===== config.mk =====
export PLATFORM = asap7
export DESIGN_NAME = fetch_ctrl
export DESIGN_NICKNAME = d
export VERILOG_FILES = /design/src/rtl/fetch_pkg.sv /design/src/rtl/fetch_buf.sv /design/src/rtl/fetch_ctrl.sv
export SDC_FILE = /design/constraint.sdc
export NUM_CORES = 1
export LEC_CHECK = 0
export BUFFER_PORTS_ARGS = -buffer_cell BUFx2_ASAP7_75t_R
export CORE_MARGIN = 1.2
export CORE_UTILIZATION = 48
export CORNER = TC
export DETAILED_ROUTE_END_ITERATION = 8
export PLACE_DENSITY = 0.78
export SETUP_SLACK_MARGIN = 15.0
export SLEW_MARGIN = 10
export SYNTH_ARGS = -nofsm -noshare
export SYNTH_HDL_FRONTEND = slang
export SYNTH_SLANG_ARGS = --single-unit

===== constraint.sdc =====
# times in ps, capacitances in fF
create_clock -name clk -period 350 [get_ports clk]
set_input_delay 17.5 -clock clk [delete_from_list [all_inputs] [get_ports clk]]
set_output_delay 17.5 -clock clk [all_outputs]
set_load 2 [all_outputs]

===== src/rtl/fetch_pkg.sv =====
// Shared types and widths for the instruction-fetch sequencer.
package fetch_pkg;

    localparam int unsigned INST_WIDTH = 32;

    typedef enum logic [1:0] {
        IDLE  = 2'd0,
        REQ   = 2'd1,
        WAIT  = 2'd2,
        DRAIN = 2'd3
    } fetch_state_e;

endpackage


===== src/rtl/fetch_buf.sv =====
// One-entry instruction holding register; a flush masks valid in the same cycle.
import fetch_pkg::*;

module fetch_buf #(
    parameter int unsigned PC_WIDTH = 32
) (
    input  logic                  clk,
    input  logic                  rst,
    input  logic                  i_load,
    input  logic [INST_WIDTH-1:0] i_data,
    input  logic [PC_WIDTH-1:0]   i_pc,
    input  logic                  i_ready,
    input  logic                  i_flush,
    output logic                  o_valid,
    output logic                  o_buf_valid,
    output logic [INST_WIDTH-1:0] o_data,
    output logic [PC_WIDTH-1:0]   o_pc
);

    logic                  r_valid;
    logic [INST_WIDTH-1:0] r_data;
    logic [PC_WIDTH-1:0]   r_pc;
    logic                  w_pop;

    assign o_valid     = r_valid && !i_flush;
    assign o_buf_valid = r_valid;
    assign o_data      = r_data;
    assign o_pc        = r_pc;
    assign w_pop       = o_valid && i_ready;

    always_ff @(posedge clk or posedge rst) begin
        if (rst) begin
            r_valid <= 1'b0;
            r_data  <= '0;
            r_pc    <= '0;
        end else if (i_flush) begin
            r_valid <= 1'b0;
        end else if (i_load) begin
            r_valid <= 1'b1;
            r_data  <= i_data;
            r_pc    <= i_pc;
        end else if (w_pop) begin
            r_valid <= 1'b0;
        end
    end

endmodule


===== src/rtl/fetch_ctrl.sv =====
// Fetch sequencer: owns the PC, issues one imem request at a time and
// buffers each response for decode, dropping stale responses after a redirect.
import fetch_pkg::*;

module fetch_ctrl #(
    parameter int unsigned          PC_WIDTH     = 32,
    parameter logic [PC_WIDTH-1:0]  INC_AMOUNT   = PC_WIDTH'(4),
    parameter logic [PC_WIDTH-1:0]  RESET_VECTOR = '0
) (
    input  logic                  clk,
    input  logic                  rst,
    input  logic                  redirect_valid,
    input  logic [PC_WIDTH-1:0]   redirect_pc,
    output logic                  imem_req_valid,
    input  logic                  imem_req_ready,
    output logic [PC_WIDTH-1:0]   imem_req_addr,
    input  logic                  imem_rsp_valid,
    input  logic [INST_WIDTH-1:0] imem_rsp_data,
    output logic                  inst_valid,
    input  logic                  inst_ready,
    output logic [INST_WIDTH-1:0] inst_data,
    output logic [PC_WIDTH-1:0]   inst_pc
);

    fetch_state_e        r_state;
    logic [PC_WIDTH-1:0] r_pc;
    logic                w_buf_valid;
    logic                w_req_fire;
    logic                w_load;

    // A request may go out only when the buffer is empty or draining this cycle.
    assign imem_req_valid = (r_state == REQ) && !redirect_valid
                            && (!w_buf_valid || inst_ready);
    assign imem_req_addr  = r_pc;
    assign w_req_fire     = imem_req_valid && imem_req_ready;
    assign w_load         = (r_state == WAIT) && imem_rsp_valid && !redirect_valid;

    fetch_buf #(.PC_WIDTH(PC_WIDTH)) u_buf (
        .clk         (clk),
        .rst         (rst),
        .i_load      (w_load),
        .i_data      (imem_rsp_data),
        .i_pc        (r_pc),
        .i_ready     (inst_ready),
        .i_flush     (redirect_valid),
        .o_valid     (inst_valid),
        .o_buf_valid (w_buf_valid),
        .o_data      (inst_data),
        .o_pc        (inst_pc)
    );

    always_ff @(posedge clk or posedge rst) begin
        if (rst) begin
            r_state <= IDLE;
            r_pc    <= RESET_VECTOR;
        end else begin
            case (r_state)
                IDLE: begin
                    if (redirect_valid) r_pc <= redirect_pc;
                    r_state <= REQ;
                end
                REQ: begin
                    if (redirect_valid) r_pc <= redirect_pc;
                    else if (w_req_fire) r_state <= WAIT;
                end
                WAIT: begin
                    if (redirect_valid) begin
                        r_pc    <= redirect_pc;
                        r_state <= imem_rsp_valid ? REQ : DRAIN;
                    end else if (imem_rsp_valid) begin
                        r_pc    <= r_pc + INC_AMOUNT;
                        r_state <= REQ;
                    end
                end
                DRAIN: begin
                    if (redirect_valid) r_pc <= redirect_pc;
                    if (imem_rsp_valid) r_state <= REQ;
                end
                default: r_state <= IDLE;
            endcase
        end
    end

`ifndef SYNTHESIS
    // A response cut off by reset may still land before the next request; tolerate only that one.
    logic r_stray_ok;
    always_ff @(posedge clk or posedge rst) begin
        if (rst) r_stray_ok <= 1'b1;
        else if (w_req_fire) r_stray_ok <= 1'b0;
    end

    always @(posedge clk) begin
        if (!rst && !r_stray_ok)
            assert (!(imem_rsp_valid && (r_state == IDLE || r_state == REQ)))
                else $error("imem response with no request outstanding");
    end
`endif

endmodule

==> metrics.yaml, run 1 <==
ant_nets: 0
critical_path_required_ps: 415
clk_transition_reported_paths_ps: 31
cellPowerDensity_nw_per_um2: 11300
finalHoldViolCount: 0
clock_skew_ps: 5.83
netlist_top_cells_area: "DFFASRHQNx1_ASAP7_75t_R 50%, OA21x2_ASAP7_75t_R 10%, INVx1_ASAP7_75t_R 6.0%, OR2x2_ASAP7_75t_R 5.2%, NAND2x1_ASAP7_75t_R 4.4%"
critical_path.max_fanout: 18
vias_per_cell: 6.38
fin_crit_sh_pct: 94.5
synthArstFlopShare_pct: 100
max-vdd-ir-drop_v: 0.00342
power.share.sequential_pct: 40.3
synth-seq-area-share_pct: 50.2
power_switching_mw: 0.397
power_switching_share_pct: 33.6
run_status: "completed"
reg2reg_slack_ps: 19
power.internal_mw: 0.785
mappedNetlistArea_sq_um: 74.7
route.vias.total: 6561
horiz_die_dim_um: 14.9
die_area_sq_um: 221
dp.cells: 878
holdWs_ps: 2.55
max_freq_ghz: 3.02
routed_wirelength_um: 1960
routedWlPerCell_um: 1.90
grt_pass1_vias: 6249
first_pass_detailed_route_iteration_total: 4
grt_pass1_wl_um: 3110
port-buffer-count: 167
worstSetupStartpointType: "flop"
clock-root-buffer: "BUFx4_ASAP7_75t_R"
cp-end-kind: "flop"
layout-drive-gt1-share_pct: 51.1
initial_core_util_pct: 49.5
stdcell_count: 1029
global_route.usage.total_pct: 10.7
worst_r2r_startpoint: "imem_req_addr[2]"
worst_r2r_path_depth: 6
setup_violations: 0
worst_slew_pin_slew_ps: 177
crit_arrival_ps: 395
combinationalPowerShare_pct: 43.8
final_nets: 1004
tritoncts_clock_tree: "built"
clock_power_share_pct: 15.9
first_iter_violations: 187
post_cts_resized: 0
cts_inserted_buffers: 9
max-clock-path-buffers: 2
grt_start_max_net_pins: 79
synth-warning-count: 1
die_h_um: 14.9
timing.rr.end: "imem_req_addr[20]"
fin_setup_tns_ps: 0
yosys_register_bits: 99
dpl-instance-area_sq_um: 93.3
synthesis.area_per_instance_sq_um: 0.139
hold_path.class: "primary input to flop"
timing.setup.critical_path_class: "flop to flop"
globalRouteOverflowTotal: 0
post-synth-top-area-cell: "DFFASRHQNx1_ASAP7_75t_R"
post_synth_num_cell_types: 27
cts_h_tree_depth: 3
max_cap_viol_count: 0
detail_route.drc_violations: 0
cts_num_sinks: 99
num_io_pins: 168
maxSlewViolCount: 0
total_core_area_sq_um: 151
gpl.final_weighted_congestion: 0.604
clk_latency_ps: 68
crit_end: "imem_req_addr[20]"
post_route_minimum_period_ps: 331
row_count: 45
hpwl_um: 1330
synth_flop_cell: "DFFASRHQNx1_ASAP7_75t_R"
critical_path.startpoint: "imem_req_addr[2]"
synth_cells: 536
syn2layout_area_growth_pct: 40.3
unrepaired_setup_endpoints_after_global_routing: "no"
cellLeakagePower_nw: 72.6
stdcell_area_sq_um: 105
antennaDiodeCount: 0
relSlewSlack_pct: 44.5
synth_top_area_share_pct: 50.2
## flip-flops by register name (all words and copies together) (netlist names)
register           count
r_state                2
u_buf.o_pc            32
u_buf.o_data          32
imem_req_addr         32
u_buf.o_buf_valid      1
## stage by stage
| step | total power, mW | util [%] | worst slack [ps] |
|---|---|---|---|
| 3_3_place_gp | 0.968 | 61.8 | 30.0 |
| 3_5_place_dp | 0.974 | 61.8 | 25.8 |
| 2_1_floorplan | 0.810 | - | 7.04 |
| 5_1_grt | 1.22 | 69.5 | 16.8 |
| 4_1_cts | 1.18 | 68.9 | 19.4 |
| 6_report | 1.18 | 69.5 | 19.4 |
## power by group through the flow
stage	Clock [mW]	Sequential, mW	Combinational, mW
after floorplan	0	0.486	0.324
after global placement	0	0.486	0.482
after detailed placement	0	0.487	0.487
after CTS	0.190	0.477	0.513
after global routing	0.199	0.482	0.543
final	0.188	0.477	0.518
## per-layer routing
layer | up-vias | global-route usage, % | routed length, um
M4 | 115 | 2.56 | 211
M5 | 0 | 4.81 | 117
M3 | 546 | 21.7 | 962
M7 | - | 0 | 0
M2 | 3462 | 23.3 | 669
M6 | 0 | 0 | 0
M1 | 2438 | - | -
## worst min-delay path by stage
stage / startpoint / end / slack (ps) / depth (start not counted)
after floorplan: imem_rsp_valid / r_state[1] / 14 / 1
after global placement: rst / u_buf.o_data[28] / 34 / 2
after detailed placement: rst / u_buf.o_data[28] / 35 / 2
after CTS: imem_rsp_data[24] / u_buf.o_data[24] / 0.04 / 4
after global routing: imem_rsp_data[26] / u_buf.o_data[26] / 0.1 / 4
final: redirect_pc[6] / imem_req_addr[6] / 3 / 4
## logic make-up after synthesis
logic type	share of synthesized area (%)
AO/OA/AOI/OAI	23.2
buffers and inverters	9.48
other	0.0585
flip-flops	50.2
AND/OR/NAND/NOR	17.0
## cell type report
cell class / count / area, sq um
inverter: 102 / 4.49
clock inverter: 5 / 0.437
tap: 90 / 2.62
multi-input combinational: 300 / 30.0
fill: 742 / 46.1
timing repair buffer: 323 / 24.1
clock buffer: 11 / 1.27
sequential: 99 / 37.5
tie: 99 / 4.33
## cell usage after synthesis (5+ instances only)
cell type                number
OAI22x1_ASAP7_75t_R           8
OR2x2_ASAP7_75t_R            44
NAND2x1_ASAP7_75t_R          38
OA22x2_ASAP7_75t_R            5
OR4x1_ASAP7_75t_R            16
AOI22x1_ASAP7_75t_R           8
BUFx2_ASAP7_75t_R            32
AND2x2_ASAP7_75t_R            8
INVx1_ASAP7_75t_R           102
OR3x1_ASAP7_75t_R            20
NOR2x1_ASAP7_75t_R            7
AO21x1_ASAP7_75t_R           32
OAI21x1_ASAP7_75t_R          13
DFFASRHQNx1_ASAP7_75t_R      99
OA21x2_ASAP7_75t_R           75
OA211x2_ASAP7_75t_R           8
## layout by cell type (no fill, tap or decap), types with 2 or more instances in the layout
cell type / n
OR2x2_ASAP7_75t_R: 44
NOR2x1_ASAP7_75t_R: 7
TIEHIx1_ASAP7_75t_R: 99
OA211x2_ASAP7_75t_R: 8
OAI21x1_ASAP7_75t_R: 13
AOI22x1_ASAP7_75t_R: 8
AO22x1_ASAP7_75t_R: 2
DFFASRHQNx1_ASAP7_75t_R: 99
AO21x1_ASAP7_75t_R: 32
AND3x1_ASAP7_75t_R: 2
OA22x2_ASAP7_75t_R: 5
AOI21x1_ASAP7_75t_R: 4
OAI22x1_ASAP7_75t_R: 8
AND2x2_ASAP7_75t_R: 8
BUFx3_ASAP7_75t_R: 20
OR4x1_ASAP7_75t_R: 16
AND4x1_ASAP7_75t_R: 2
NAND2x1_ASAP7_75t_R: 38
OA21x2_ASAP7_75t_R: 75
BUFx8_ASAP7_75t_R: 2
OR3x1_ASAP7_75t_R: 20
BUFx2_ASAP7_75t_R: 300
BUFx4_ASAP7_75t_R: 9
BUFx6f_ASAP7_75t_R: 2
INVx4_ASAP7_75t_R: 3
OR5x1_ASAP7_75t_R: 4
INVx3_ASAP7_75t_R: 2
INVx1_ASAP7_75t_R: 101
## critical path, cell delays in order (launching register included)
cell and delay (ps):
DFFASRHQNx1_ASAP7_75t_R 78, OR4x1_ASAP7_75t_R 48, OR4x1_ASAP7_75t_R 45, BUFx3_ASAP7_75t_R 38, OR3x1_ASAP7_75t_R 45, OR3x1_ASAP7_75t_R 31, OA211x2_ASAP7_75t_R 37
## repair_timing
action                                  4_1_cts  5_1_grt
hold buffers                                124        9
endpoints found under the setup margin        0        1
setup buffers                                 0        2
endpoints found under the hold margin        84        9
Note: power is estimated with default switching activity, not from simulation.
==> run 2: changes to the inputs <==
Settings changed: ABC_AREA set to 1, CORE_UTILIZATION 48 to 47, PLACE_DENSITY 0.78 to 0.76.
==> metrics.yaml, run 2 <==
cp-end-kind: "flop"
post-synth-top-area-cell: "DFFASRHQNx1_ASAP7_75t_R"
grt_pass1_wl_um: 3180  # +2.4%
finalHoldViolCount: 0  # unchanged
synth_flop_cell: "DFFASRHQNx1_ASAP7_75t_R"
unrepaired_setup_endpoints_after_global_routing: "no"
cts_num_sinks: 99  # unchanged
yosys_register_bits: 99  # unchanged
post-route-util_pct: 65.1  # -4.4 points
synthMostInstantiatedCell: "INVx1_ASAP7_75t_R"
timing.rr.end: "imem_req_addr[14]"
run_status: "completed"
critical_path.max_fanout: 9  # -9
maxSlewViolCount: 0  # unchanged
global_route.usage.total_pct: 10.2  # -0.57 points
first_pass_detailed_route_iteration_total: 4  # unchanged
clock_skew_ps: 4.64  # -1.19 ps
grt_start_max_net_pins: 98  # +24%
fin_setup_tns_ps: 0  # unchanged
netlist_top_cells_area: "DFFASRHQNx1_ASAP7_75t_R 46%, NOR2x1_ASAP7_75t_R 9.6%, AO21x1_ASAP7_75t_R 8.5%, NAND2x1_ASAP7_75t_R 7.3%, INVx1_ASAP7_75t_R 5.7%"
cp_cell_sequence: "NOR2x1 -> NAND2x1 -> NOR2x2 -> NAND2x1 -> XOR2x2 -> NAND2x1 -> AO21x1"
hold_path.class: "primary input to flop"
worstSetupStartpointType: "flop"
vias_per_cell: 6.24  # -2.1%
most_common_library_cell_in_the_layout_ignoring_fill_and_taps: "BUFx2_ASAP7_75t_R"
critical_path.startpoint: "imem_req_addr[3]"
max_freq_ghz: 3.22  # +6.6%
synthArstFlopShare_pct: 100  # unchanged
antennaDiodeCount: 0  # unchanged
post_synth_num_cell_types: 27  # unchanged
port-buffer-count: 167  # unchanged
synth-seq-area-share_pct: 46.1  # -4.1 points
max-vdd-ir-drop_v: 0.00265  # -23%
num_io_pins: 168  # unchanged
holdWs_ps: 2.44  # -0.102 ps
worst_slew_pin_slew_ps: 213  # +35.4 ps
cts_inserted_buffers: 9  # unchanged
first_iter_violations: 151  # -19%
routed_wirelength_um: 2020  # +3.0%
route.vias.total: 6875  # +4.8%
mappedNetlistArea_sq_um: 81.4  # +9.0%
grt_pass1_vias: 6400  # +2.4%
timing.critical_path.slowest_stage_cell: "DFFASRHQNx1_ASAP7_75t_R"
most_frequent_cells_in_the_layout: "300 x BUFx2_ASAP7_75t_R, 106 x INVx1_ASAP7_75t_R, 99 x DFFASRHQNx1_ASAP7_75t_R, 99 x TIEHIx1_ASAP7_75t_R, 89 x NOR2x1_ASAP7_75t_R"
max_cap_viol_count: 0  # unchanged
syn2layout_area_growth_pct: 35.4
synth_cells: 617  # +15%
synth_top_area_share_pct: 46.1  # -4.1 points
netlist_top_cells_count: "107 x INVx1_ASAP7_75t_R, 99 x DFFASRHQNx1_ASAP7_75t_R, 89 x NOR2x1_ASAP7_75t_R"
relSlewSlack_pct: 33.5  # -11 points
ant_nets: 0  # unchanged
routedWlPerCell_um: 1.83  # -3.8%
cellLeakagePower_nw: 75.6  # +4.2%
die_area_sq_um: 242  # +9.5%
clock-root-buffer: "BUFx4_ASAP7_75t_R"
horiz_die_dim_um: 15.6  # +4.6%
gpl.final_weighted_congestion: 0.573  # -5.2%
cts_h_tree_depth: 3  # unchanged
worst_r2r_startpoint: "imem_req_addr[3]"
globalRouteOverflowTotal: 0  # unchanged
setup_violations: 0  # unchanged
timing.setup.critical_path_class: "flop to flop"
reg2reg_slack_ps: 40  # +20 ps
synth-warning-count: 1  # unchanged
clk_latency_ps: 67  # about the same
detail_route.drc_violations: 0  # unchanged
clk_transition_reported_paths_ps: 29  # -2 ps
die_h_um: 15.6  # +4.6%
tritoncts_clock_tree: "built"
fin_crit_sh_pct: 88.6  # -5.9 points
crit_end: "imem_req_addr[14]"
initial_core_util_pct: 48.1  # -1.4 points
stdcell_area_sq_um: 110  # +5.1%
final.fill_count: 921  # +24%
critical_path_required_ps: 400  # -14 ps
dpl-instance-area_sq_um: 99.0  # +6.2%
post_route_minimum_period_ps: 310  # -20.5 ps
synthesis.area_per_instance_sq_um: 0.132  # -5.3%
row_count: 48  # +6.7%
total_core_area_sq_um: 169  # +12%
final_nets: 1070  # +6.6%
timing.critical_path.mode_cell: "NAND2x1_ASAP7_75t_R"
max-clock-path-buffers: 2  # unchanged
crit_arrival_ps: 360  # -35 ps
worst_r2r_path_depth: 7  # +1
cellPowerDensity_nw_per_um2: 8410  # -25%
worst_path_largest_cell_delay_ps: 78  # about the same
hpwl_um: 1410  # +6.1%
layout-drive-gt1-share_pct: 35.4  # -16 points
[run 2: changes by cell type in the layout (fill, tap and decap cells not counted), sizes merged, moves of 16 or more]
cell | before | now
OR2 | 44 | 2
OR4 | 16 | 0
NOR2 | 7 | 91
OAI21 | 13 | 32
OR3 | 20 | 1
OA21 | 75 | 11
AO21 | 32 | 79
AOI21 | 4 | 25
NAND2 | 38 | 70
AND3 | 2 | 35
[run 2: how the worst min path moves through the flow]
stage	start	endpoint	slack, ps	cells past startpoint
after floorplan	redirect_pc[0]	imem_req_addr[0]	25	1
after global placement	redirect_pc[0]	imem_req_addr[0]	41	2
after detailed placement	redirect_pc[1]	imem_req_addr[1]	42	2
after CTS	redirect_pc[17]	imem_req_addr[17]	0.5	5
after global routing	redirect_pc[16]	imem_req_addr[16]	0.04	5
final	redirect_pc[12]	imem_req_addr[12]	2	5
[run 2: area by class of cell]
class	instances	area, sq um	area share (%)
sequential	99	37.5	34.0
clock inverter	3	0.262	0.238
tie	99	4.33	3.93
tap	96	2.80	2.54
timing repair buffer	311	23.1	21.0
multi-input combinational	371	36.0	32.7
inverter	109	4.84	4.39
clock buffer	13	1.34	1.22
[run 2: report_power, final]
part | switching, mW | leakage [nW] | internal, mW
Sequential | 0.0396 | 16.1 | 0.356
Clock | 0.113 | 1.89 | 0.0712
Combinational | 0.188 | 57.6 | 0.159
[run 2: metrics by stage]
step | worst slack, ps | cells | total power, mW
after floorplan | 61.6 | 715 | 0.609
after global placement | 50.5 | 954 | 0.721
after detailed placement | 43.4 | 954 | 0.723
after CTS | 42.5 | 1099 | 0.926
after global routing | 18.6 | 1101 | 0.960
final | 39.9 | 1101 | 0.927
[run 2: repair_timing]
action / in CTS / in global routing
setup endpoints to repair: 0 / 1
hold endpoints to repair: 115 / 1
setup buffers: 0 / 1
hold buffers: 129 / 1
resized for setup: 0 / 1
[run 2: logic make-up (layout without fill, tap and decap cells)]
kind of cell / Yosys count / in the layout / synth area share (%)
xor gates and xnor gates: 3 / 3 / 0.591
DFF: 99 / 99 / 46.1
and+or+nand+nor: 209 / 209 / 23.4
AOI/OAI and AO/OA: 159 / 159 / 20.3
other: 1 / 99 / 0.0537
buffers and inverters: 146 / 436 / 9.65
[run 2: routing by layer]
layer	up-vias	wire, um	track usage, %
M1	2589	-	-
M2	3715	743	22.8
M3	476	994	20.7
M4	95	189	2.51
M5	0	91	3.56
M6	0	0	0
M7	-	0	0
[run 2: worst max-delay path, delay by kind of cell, from the launching register on]
family / cells / cell delay, ps
compound gates: 1 / 21
xor+xnor: 1 / 34
flops: 1 / 78
simple gates: 5 / 159
==> run 3: changes to the inputs <==
Settings changed: PLACE_DENSITY 0.76 to 0.75.
==> metrics.yaml, run 3 (synthesis results as in run 2) <==
cellPowerDensity_nw_per_um2: 8450  # +0.42%
total_core_area_sq_um: 169  # unchanged
timing.setup.critical_path_class: "flop to flop"
least_setup_slack_across_all_paths_after_layout_ps: 26.6  # -13.3 ps
max-vdd-ir-drop_v: 0.00263  # -0.60%
critical_path_required_ps: 399  # about the same
first_pass_detailed_route_iteration_total: 3  # -1
tritoncts_clock_tree: "built"
worst_path_largest_cell_delay_ps: 80  # +2 ps
unrepaired_setup_endpoints_after_global_routing: "no"
detail_route.drc_violations: 0  # unchanged
worstSetupStartpointType: "flop"
most_frequent_cells_in_the_layout: "300 x BUFx2_ASAP7_75t_R, 106 x INVx1_ASAP7_75t_R, 99 x DFFASRHQNx1_ASAP7_75t_R, 99 x TIEHIx1_ASAP7_75t_R, 89 x NOR2x1_ASAP7_75t_R"
run_status: "completed"
fin_crit_sh_pct: 92.4  # +3.8 points
layout-drive-gt1-share_pct: 35.3  # -0.16 points
relSlewSlack_pct: 35.3  # +1.8 points
critical_path.startpoint: "imem_req_addr[2]"
clk_latency_ps: 67  # about the same
dp_worst_setup_slack_ps: 34.3  # -9.15 ps
cts_num_sinks: 99  # unchanged
port-buffer-count: 167  # unchanged
wl_m2_um: 737  # -0.81%
globalRouteOverflowTotal: 0  # unchanged
clk_transition_reported_paths_ps: 30  # about the same
cts_inserted_buffers: 9  # unchanged
stdcell_count: 1100  # -0.091%
die_h_um: 15.6  # unchanged
max-clock-path-buffers: 2  # unchanged
max_cap_viol_count: 0  # unchanged
setup_violations: 0  # unchanged
finalHoldViolCount: 0  # unchanged
path_buf_inv: 0  # unchanged
holdWs_ps: 2.78  # +0.340 ps
ant_nets: 0  # unchanged
first_iter_violations: 171  # +13%
final_nets: 1070  # unchanged
die_area_sq_um: 242  # unchanged
cpLargestDelayFamily: "simple AND/OR/NAND/NOR gates"
cellLeakagePower_nw: 75.4  # -0.27%
horiz_die_dim_um: 15.6  # unchanged
cp-end-kind: "flop"
route.m4.wl_um: 209  # +11%
critical_path.max_fanout: 9  # unchanged
crit_arrival_ps: 372  # +12 ps
stdcell_area_sq_um: 110  # +0.16%
global_route.usage.total_pct: 9.92  # -0.23 points
clock-root-buffer: "BUFx4_ASAP7_75t_R"
timing.critical_path.mode_cell: "NAND2x1_ASAP7_75t_R"
row_count: 48  # unchanged
cts_setup_buffers: 0  # unchanged
antennaDiodeCount: 0  # unchanged
m3RoutedLength_um: 967  # -2.7%
highest_layer: "M5"
grt_pass1_wl_um: 3120  # -1.7%
post_route_minimum_period_ps: 323  # +13.3 ps
num_io_pins: 168  # unchanged
post_cts_resized: 0  # unchanged
multiInputGateArea_sq_um: 36.0  # about the same
worst_slew_pin_slew_ps: 207  # -5.88 ps
clock_skew_ps: 4.81  # +0.169 ps
max_freq_ghz: 3.09  # -4.1%
route.vias.total: 6779  # -1.4%
routed_wirelength_um: 2000  # -0.69%
hpwl_um: 1400  # -0.84%
initial_core_util_pct: 48.1  # unchanged
cts_h_tree_depth: 3  # unchanged
cp_cell_sequence: "NOR2x1 -> NAND2x1 -> NOR2x2 -> NAND2x1 -> XOR2x2 -> NAND2x1 -> AO21x1"
dpl-instance-area_sq_um: 98.8  # -0.24%
post-route-util_pct: 65.2  # +0.10 points
gpl.final_weighted_congestion: 0.582  # +1.5%
timing.critical_path.slowest_stage_cell: "DFFASRHQNx1_ASAP7_75t_R"
area_occupied_by_registers_sq_um: 37.5  # unchanged
routedWlPerCell_um: 1.82  # -0.60%
vias_per_cell: 6.16  # -1.3%
dp.cells: 952  # -0.21%
syn2layout_area_growth_pct: 35.6
grt_start_max_net_pins: 65  # -34%
hold_path.class: "primary input to flop"
hp-start: "redirect_pc[19]"
maxSlewViolCount: 0  # unchanged
worst_r2r_startpoint: "imem_req_addr[2]"
grt_pass1_vias: 6194  # -3.2%
most_common_library_cell_in_the_layout_ignoring_fill_and_taps: "BUFx2_ASAP7_75t_R"
fin_setup_tns_ps: 0  # unchanged
total_power_mw: 0.932  # +0.58%
final.fill_count: 898  # -2.5%
## run 3: cell count changes in the layout (fill, tap and decap cells not counted), sizes merged
| cell | previous run | this run |
|---|---|---|
| BUF | 324 | 322 |
| CKINVDC | 0 | 1 |
## run 3: timing repair
| action | CTS | global route |
|---|---|---|
| hold endpoints to repair | 110 | 5 |
| setup endpoints to repair | 0 | 0 |
| hold buffers | 128 | 5 |
## run 3: final cells by class
type                            instances  share of cell area (%)
Tap cell                               96                    2.54
Tie cell                               99                    3.92
Clock inverter                          4                   0.541
Timing Repair Buffer                  311                    20.8
Inverter                              109                    4.38
Clock buffer                           11                    1.18
Multi-Input combinational cell        371                    32.6
Sequential cell                        99                    34.0
## run 3: metal layers
| metal | global-route usage (%) | vias up |
|---|---|---|
| M1 | - | 2588 |
| M2 | 23.1 | 3645 |
| M3 | 19.5 | 455 |
| M4 | 2.64 | 91 |
| M5 | 3.39 | 0 |
| M6 | 0 | 0 |
| M7 | 0 | - |
## run 3: report_power, final
| group | internal [mW] | switching, mW | total, mW |
|---|---|---|---|
| registers | 0.356 | 0.0409 | 0.397 |
| clock network | 0.0749 | 0.117 | 0.192 |
| logic | 0.158 | 0.186 | 0.344 |
## run 3: worst reg2reg max path, stage by stage, from the launching register on
cell	delay (ps)
DFFASRHQNx1_ASAP7_75t_R	80
NOR2x1_ASAP7_75t_R	40
NAND2x1_ASAP7_75t_R	43
NOR2x2_ASAP7_75t_R	43
NAND2x1_ASAP7_75t_R	35
XOR2x2_ASAP7_75t_R	33
NAND2x1_ASAP7_75t_R	10
AO21x1_ASAP7_75t_R	22
## run 3: final timing paths
check,to,slack [ps],cells after the start
worst max-delay path,imem_req_addr[14],27,7
worst min-delay path,imem_req_addr[19],3,5
worst max register to register,imem_req_addr[14],27,7
worst min register to register,r_state[1],55,1
max in group asynchronous,u_buf.o_pc[15],226,5
min in group asynchronous,u_buf.o_pc[5],4,4
